==> config.mk <==
export PLATFORM = ihp-sg13g2
export DESIGN_NAME = booth_iter_mant_mult
export DESIGN_NICKNAME = d
export VERILOG_FILES = /design/src/rtl/booth_iter_mant_mult.sv
export SDC_FILE = /design/constraint.sdc
export NUM_CORES = 1
export LEC_CHECK = 0
export ABC_AREA = 1
export BUFFER_PORTS_ARGS = -buffer_cell sg13g2_buf_2
export CAP_MARGIN = 20
export CORE_MARGIN = 17
export CORE_UTILIZATION = 52
export CTS_CLUSTER_DIAMETER = 50
export CTS_CLUSTER_SIZE = 7
export DETAILED_ROUTE_END_ITERATION = 8
export MAX_ROUTING_LAYER = Metal4
export PLACE_DENSITY_LB_ADDON = 0.1
export SYNTH_ARGS = -nofsm -noshare
export SYNTH_HDL_FRONTEND = slang
export SYNTH_SLANG_ARGS = --single-unit
==> constraint.sdc <==
create_clock -name clk -period 2.5 [get_ports clk]
set_input_delay 0.625 -clock clk [delete_from_list [all_inputs] [get_ports clk]]
set_output_delay 0.625 -clock clk [all_outputs]
set_load 0.02 [all_outputs]
==> src/rtl/booth_iter_mant_mult.sv <==
// booth_iter_mant_mult: iterative radix-4 Booth mantissa multiplier.
// One Booth digit per enabled cycle; exponent/special-case sideband rides along.
module booth_iter_mant_mult #(
    parameter int EXP       = 5,
    parameter int MANT      = 10,
    parameter int ZERO_SKIP = 1
) (
    input  logic                    clk,
    input  logic                    rst,
    input  logic                    en,
    input  logic                    in_valid,
    output logic                    in_ready,
    input  logic [MANT:0]           mant_a_in,
    input  logic [MANT:0]           mant_b_in,
    input  logic                    sign_in,
    input  logic [EXP-1:0]          exp_a_in,
    input  logic [EXP-1:0]          exp_b_in,
    input  logic [2:0]              spe_case_a_in,
    input  logic [2:0]              spe_case_b_in,
    input  logic                    exp_eq_inf_in,
    output logic                    out_valid,
    input  logic                    out_ready,
    output logic [2*(MANT+1)-1:0]   mant_out,
    output logic                    sign_out,
    output logic [EXP-1:0]          exp_a_out,
    output logic [EXP-1:0]          exp_b_out,
    output logic [2:0]              spe_case_a_out,
    output logic [2:0]              spe_case_b_out,
    output logic                    exp_eq_inf_out
);

    localparam int MANT_IMP = MANT + 1;
    localparam int PW       = 2 * MANT_IMP;
    // multiplier width: even and at least one zero bit above the hidden bit
    localparam int MW       = ((MANT_IMP + 1) % 2 == 0) ? MANT_IMP + 1 : MANT_IMP + 2;
    localparam int N        = MW / 2;
    localparam int SW       = PW + 2;
    localparam int CW       = $clog2(N + 1);

    typedef enum logic [1:0] {
        IDLE,
        BUSY,
        DONE
    } state_t;

    state_t        state;
    state_t        state_nxt;
    logic [CW-1:0] cnt;
    logic [SW-1:0] a_sh;
    logic [SW-1:0] acc;
    logic [SW-1:0] pp;
    logic [MW-1:0] b_sh;
    logic          b_prev;
    logic          accept;
    logic          step;
    logic          zero_op;
    logic          last_digit;
    logic          acc_unused;

    assign in_ready   = en & ((state == IDLE) | ((state == DONE) & out_ready));
    assign accept     = in_ready & in_valid;
    assign out_valid  = (state == DONE);
    assign zero_op    = (ZERO_SKIP != 0) &&
                        ((mant_a_in == '0) || (mant_b_in == '0));
    assign last_digit = (cnt == CW'(N - 1));
    assign mant_out   = acc[PW-1:0];
    assign acc_unused = ^acc[SW-1:PW];

    always_ff @(posedge clk) begin
        if (rst) begin
            state <= IDLE;
        end else if (en) begin
            state <= state_nxt;
        end
    end

    always_comb begin
        state_nxt = state;
        step      = 1'b0;
        unique case (state)
            IDLE: begin
                if (accept) state_nxt = zero_op ? DONE : BUSY;
            end
            BUSY: begin
                step = en;
                if (last_digit) state_nxt = DONE;
            end
            DONE: begin
                if (accept) state_nxt = zero_op ? DONE : BUSY;
                else if (out_ready) state_nxt = IDLE;
            end
            default: state_nxt = IDLE;
        endcase
    end

    // Booth digit {b[2i+1], b[2i], b[2i-1]} selects 0, +-A or +-2A
    always_comb begin
        pp = '0;
        unique case ({b_sh[1:0], b_prev})
            3'b001, 3'b010: pp = a_sh;
            3'b011:         pp = a_sh << 1;
            3'b100:         pp = ~(a_sh << 1) + SW'(1);
            3'b101, 3'b110: pp = ~a_sh + SW'(1);
            default:        pp = '0;
        endcase
    end

    always_ff @(posedge clk) begin
        if (rst) begin
            cnt            <= '0;
            a_sh           <= '0;
            b_sh           <= '0;
            b_prev         <= 1'b0;
            acc            <= '0;
            sign_out       <= 1'b0;
            exp_a_out      <= '0;
            exp_b_out      <= '0;
            spe_case_a_out <= '0;
            spe_case_b_out <= '0;
            exp_eq_inf_out <= 1'b0;
        end else if (accept) begin
            cnt            <= '0;
            a_sh           <= {{(SW-MANT_IMP){1'b0}}, mant_a_in};
            b_sh           <= {{(MW-MANT_IMP){1'b0}}, mant_b_in};
            b_prev         <= 1'b0;
            acc            <= '0;
            sign_out       <= sign_in;
            exp_a_out      <= exp_a_in;
            exp_b_out      <= exp_b_in;
            spe_case_a_out <= spe_case_a_in;
            spe_case_b_out <= spe_case_b_in;
            exp_eq_inf_out <= exp_eq_inf_in;
        end else if (step) begin
            cnt    <= cnt + CW'(1);
            acc    <= acc + pp;
            a_sh   <= a_sh << 2;
            b_sh   <= b_sh >> 2;
            b_prev <= b_sh[1];
        end
    end

endmodule

==> results of run 1 <==
cell families after synthesis:
family	count (synthesis)
flip-flops	79
AO/OA/AOI/OAI	173
buffers and inverters	102
other	1
XOR/XNOR	40
AND/OR/NAND/NOR	269
cell type report:
class | count | area (um2)
clock inverter | 1 | 5.44
timing repair buffer | 180 | 1490
fill | 910 | 5670
tie | 79 | 573
clock buffer | 17 | 392
sequential | 79 | 3880
inverter | 66 | 377
multi-input combinational | 482 | 4580
critical path, delay by kind of cell, from the launching register on:
family,cells,cell delay (ns)
xor gates and xnor gates,1,0.16
AOI/OAI and AO/OA,2,0.17
buffers and inverters,14,1.09
DFF,1,0.21
and+or+nand+nor,12,0.96
where the power goes:
part / internal, W / switching [W]
logic: 0.000230 / 0.000357
clock network: 0.000483 / 0.000334
registers: 0.00183 / 0.0000478
stage by stage:
| stage | setup slack, ns | area [um2] | setup TNS [ns] |
|---|---|---|---|
| finish | -0.168 | 11300 | -0.283 |
| global route | -0.378 | 11300 | -1.46 |
| CTS | -0.00264 | 11000 | -0.00264 |
| detailed placement | -0.0828 | 10500 | -0.193 |
| global placement | 0.0110 | 10500 | 0 |
| floorplan | 0.0766 | 9720 | 0 |
cells in the mapped netlist, drive strengths merged:
library cell  count
a21o              2
a21oi            78
a221oi           15
a22oi            26
and2              6
and3              1
buf              33
dfrbpq           79
dlygate4sd1       1
dlygate4sd2       2
inv              66
nand2           111
nand2b            6
nand3            30
nand3b            4
nand4             4
nor2             81
nor2b             4
nor3              8
nor4              4
o21ai            52
or2              10
tiehi             1
xnor2            31
xor2              9
path summary, 6_finish.rpt:
kind | endpoint | slack [ns] | cells after the start
setup reg to reg | acc[9] | -0.17 | 29
hold reg to reg | spe_case_a_out[1] | 0.29 | 2
hold / removal | spe_case_a_out[1] | 0.29 | 2
setup / recovery | acc[9] | -0.17 | 29
metal layers:
layer	part of all wire (%)	global-route usage [%]	vias to the layer above
Metal5	0	-	-
Metal4	4.7	0.312	0
Metal3	41	13.2	148
Metal2	55	24.0	2159
Metal1	-	-	2679
sequential cells by signal (all words and copies together) (netlist names):
signal / flops
state: 2
b_sh: 11
b_prev: 1
exp_eq_inf_out: 1
spe_case_a_out: 3
a_sh: 22
spe_case_b_out: 3
exp_a_out: 5
sign_out: 1
exp_b_out: 5
cnt: 3
acc: 22
layout by cell type (no fill, tap or decap), drive strengths merged:
cell,netlist,layout
or2,10,10
a21o,2,2
nand3b,4,4
nor2,81,81
buf,33,197
nand3,30,30
nor4,4,4
nand4,4,4
xor2,9,9
a21oi,78,78
and3,1,1
inv,66,67
nand2,111,111
xnor2,31,31
a22oi,26,26
nor3,8,8
dfrbpq,79,79
tiehi,1,79
nand2b,6,6
a221oi,15,15
nor2b,4,4
and2,6,6
o21ai,52,52
timing repair:
action | CTS | global route
resized for setup | 10 | 22
setup endpoints to repair | 3 | 8
pin swaps | 7 | 23
setup buffers | 8 | 32
==> results.toml, run 1 <==
[status]
status = "finished with violations"
violations = "fanout limit, setup timing"

[yosys]
synthTopCellsByArea = "dfrbpq_1 42%, nand2_1 7.8%, a21oi_1 7.6%"
syn_area_um2 = 9150
synth_comb_area_leader = "simple AND/OR/NAND/NOR gates"
post-synth-top-area-fraction_pct = 42.3
synth_compound_gate_area_share_pct = 18.7
ys_seq_area_share_pct = 42.3
synth_area_per_cell_um2 = 13.8
yosysTopAreaCell = "dfrbpq_1"
synth_cells = 664
ys_seq_elements = 79
synth_xor_area_share_pct = 6.35
synth-simple-area-share_pct = 24.2
synthMuxAreaShare_pct = 0
synthDistinctLibCells = 35
ys_warn_count = 1

[detailed_routing]
routed_wl_mm = 18.8
drt-metal2-wl_mm = 10.3
route.detailed.drc = 0
wl_metal3_mm = 7.65
vias = 4986
vias_per_cell = 5.52
drt_iter0_drc = 321
wl_metal4_um = 876
drt_first_pass_iters = 5
postRouteAntennaNets = 0
avgRoutedWirePerCell_um = 20.8

[sta]
hold_viol_final = 0
skew_ns = 0.00876
hold_slack_ns = 0.286
fmax_ghz = 0.375
relSlewSlack_pct = 83.4
min_period_ns = 2.67
finalWorstSetupSlack_ns = -0.168
drv_fanout = 1
tightest_slew_ns = 0.417
post-route-period-util_pct = 107
drv_slew = 0
rsz0062_at_grt = "yes"
setup_viol = 4

[die]
fp.coreArea_um2 = 17000
taps = 0
io-pin-count = 87
die_h_um = 167
dieArea_um2 = 27800
initial_core_util_pct = 53.9
rows = 34
die_x_um = 167

[worst_setup_path]
endpoint_kind = "flip-flop"
crit_path_start_kind = "flip-flop"
cp-startpoint = "b_sh[0]"
path_class = "flip-flop to flip-flop"
crit_fanout = 4
required_ns = 2.71
slowest_stage = "dfrbpq_2"
r2r_start = "b_sh[0]"
crit_top_cell = "buf_1"
worst-endpoint-arrival_ns = 2.88
slowest_delay_ns = 0.21

[global_routing]
overflow = 0
grt_start_max_net_pins = 17
grt_pass1_vias = 4804
grt_pass1_wl_mm = 29.7
antenna_found_initial = 0
groute.usage.overall_pct = 12.6

[cells_and_area]
fin_nets = 950
drive_gt1_share_pct = 18.6
synthToLayoutAreaGrowth_pct = 23.4
fin_util_pct = 66.6
antenna_cells = 0
fin_cells = 904

[place]
place_congestion = 0.676
place_hpwl_mm = 14.7
placed_cells = 850
port_buffers = 86

[worst_hold_path]
hold_class = "flip-flop to flip-flop"
hold_path_startpoint = "spe_case_a_out[1]"

[clock_tree]
cts_hold_buf = 0
numCtsBuffers = 17
clk-insertion-delay-late_ns = 0.33
cts_buffer_depth = 2
clock_sinks = 79
cts-root-buf = "buf_4"
clkTransAtPathRegs_ns = 0.03
cts-htree-levels = 4
tritoncts = "done"

[pwr]
leakagePower_nw = 408
powerDensity_nw_per_um2 = 290
finalPower_w = 0.00328
peakVddDrop_uv = 13200

[flow_run]
drv_cap = 0
(Power assumes the default switching activity.)
==> inputs of run 2 (changes only) <==
Settings changed: CORE_MARGIN 17 to unset.
==> run 2 against run 1 <==
The flow still finishes with violations (fanout limit, setup timing). Via count is 3.4% higher. Power is 0.71% higher. First-iteration DRC count is 6.2% lower. Largest cell class unchanged. Utilization is 0.74 points higher. Fmax is 4.4% higher. Count of clock-buffer cells in the layout stayed put. Wire length is 0.67% higher. Clock skew is 0.0014 ns higher. Non-clock buffer count is 14 higher. Worst hold slack hardly changed. Cell area is 1.1% higher. Sequential power hardly changed. Critical endpoint is now acc[21].
==> results.toml, run 2 (synthesis gave the netlist of run 1 again) <==
[sta]
rsz0062_at_grt = "yes"
setup_viol = 2
drv_slew = 0
hold_viol_final = 0
finalWorstSetupSlack_ns = -0.0556
skew_ns = 0.0102
relSlewSlack_pct = 88.6
fmax_ghz = 0.391
tightest_slew_ns = 0.285
post-route-period-util_pct = 102
drv_fanout = 1
hold_slack_ns = 0.286
min_period_ns = 2.56

[die]
die_h_um = 168
io-pin-count = 87
dieArea_um2 = 28100
initial_core_util_pct = 53.9
fp.coreArea_um2 = 17000
die_x_um = 168
taps = 0
rows = 34

[cells_and_area]
fin_cells = 918
top_regs = "a_sh x22, acc x22, b_sh x11"
final_common_cell = "buf_1"
final_area_um2 = 11400
num-fill-cells = 888
fin_nets = 964
synthToLayoutAreaGrowth_pct = 24.8
drive_gt1_share_pct = 18.8
final_cell_mix = "101 x buf_1, 91 x buf_2, 84 x nand2_1"
antenna_cells = 0
fin_util_pct = 67.3

[clock_tree]
clk-insertion-delay-late_ns = 0.34
cts-htree-levels = 4
clock_sinks = 79
cts_hold_buf = 0
tritoncts = "done"
cts-root-buf = "buf_4"
clkTransAtPathRegs_ns = 0.03
numCtsBuffers = 17
cts_buffer_depth = 2

[detailed_routing]
vias_per_cell = 5.61
drt_first_pass_iters = 5
drt_iter0_drc = 301
vias = 5154
routed_wl_mm = 19.0
route.detailed.drc = 0
avgRoutedWirePerCell_um = 20.6
postRouteAntennaNets = 0

[worst_setup_path]
crit_top_cell = "nand2_2"
path_class = "flip-flop to flip-flop"
crit_path_start_kind = "flip-flop"
worst-endpoint-arrival_ns = 2.77
crit_fanout = 4
endpoint_kind = "flip-flop"
slowest_delay_ns = 0.20
slowest_stage = "dfrbpq_2"
required_ns = 2.72

[pwr]
p_comb_share_pct = 18.5
peakVddDrop_uv = 6250
p_switching_w = 0.000747
pwr-share-seq_pct = 56.8
sw_frac_of_total_pct = 22.6
leakagePower_nw = 402
pwr-share-clk_pct = 24.8
internal-power_w = 0.00255
powerDensity_nw_per_um2 = 289

[place]
pre_cts_ws_ns = -0.126
place_congestion = 0.679
placed_cells = 850
placed_cell_area_um2 = 10500
port_buffers = 86
place_hpwl_mm = 14.7

[global_routing]
grt_pass1_wl_mm = 30.9
overflow = 0
groute.usage.overall_pct = 13.0
antenna_found_initial = 0
grt_start_max_net_pins = 17
grt_pass1_vias = 4957

[status]
status = "finished with violations"
violations = "fanout limit, setup timing"

[flow_run]
drv_cap = 0

[worst_hold_path]
hold_class = "flip-flop to flip-flop"
## run 2: changes by cell type in the layout (fill, tap and decap cells not counted), moves of 2 or more
cell,change
nor2_2,+2
buf_1,+15
nor2_1,-2
nand2_1,-5
nand2_2,+5
## run 2: worst max-delay path, delay by kind of cell (launching register included)
| family | cells | cell delay [ns] |
|---|---|---|
| AO/OA/AOI/OAI | 3 | 0.36 |
| flip-flops | 1 | 0.20 |
| buffers and inverters | 3 | 0.18 |
| XOR/XNOR | 2 | 0.26 |
| AND/OR/NAND/NOR | 17 | 1.42 |
## run 2: cell type report
| class | count | area, um2 | share of cell area [%] |
|---|---|---|---|
| Clock inverter | 1 | 5.44 | 0.0477 |
| Sequential cell | 79 | 3880 | 34.0 |
| Timing Repair Buffer | 194 | 1590 | 13.9 |
| Multi-Input combinational cell | 482 | 4600 | 40.3 |
| Clock buffer | 17 | 392 | 3.43 |
| Tie cell | 79 | 573 | 5.02 |
| Inverter | 66 | 379 | 3.32 |
## run 2: power by group through the flow
stage | registers [W] | logic (W) | clock network, W
floorplan | 0.00191 | 0.000370 | 0
global placement | 0.00189 | 0.000535 | 0
detailed placement | 0.00189 | 0.000551 | 0
CTS | 0.00187 | 0.000562 | 0.000835
global route | 0.00188 | 0.000678 | 0.000885
finish | 0.00187 | 0.000610 | 0.000817
## run 2: worst paths after layout
| check | from | endpoint | slack (ns) | cells past startpoint |
|---|---|---|---|---|
| setup / recovery | a_sh[3] | acc[21] | -0.06 | 25 |
| hold / removal | exp_b_out[0] | exp_b_out[0] | 0.29 | 2 |
| setup reg to reg | a_sh[3] | acc[21] | -0.06 | 25 |
| hold reg to reg | exp_b_out[0] | exp_b_out[0] | 0.29 | 2 |
## run 2: metal layers
layer / routed length (um) / track usage [%] / up-vias
Metal4: 923 / 0 / 0
Metal5: 0 / - / -
Metal1: - / - / 2716
Metal2: 10200 / 25.2 / 2253
Metal3: 7810 / 13.6 / 185
## run 2: repair_timing
item                                    in CTS  in global routing
endpoints found under the setup margin       4                  8
setup buffers                               26                 26
resized for setup                           10                 27
pin swaps                                    6                 26
## run 2: through the flow
stage                     total power [W]  TNS, ns
after global placement            0.00242  -0.0593
after CTS                         0.00327        0
after floorplan                   0.00228        0
after detailed placement          0.00244   -0.255
after global routing              0.00344    -1.19
final                             0.00330  -0.0882
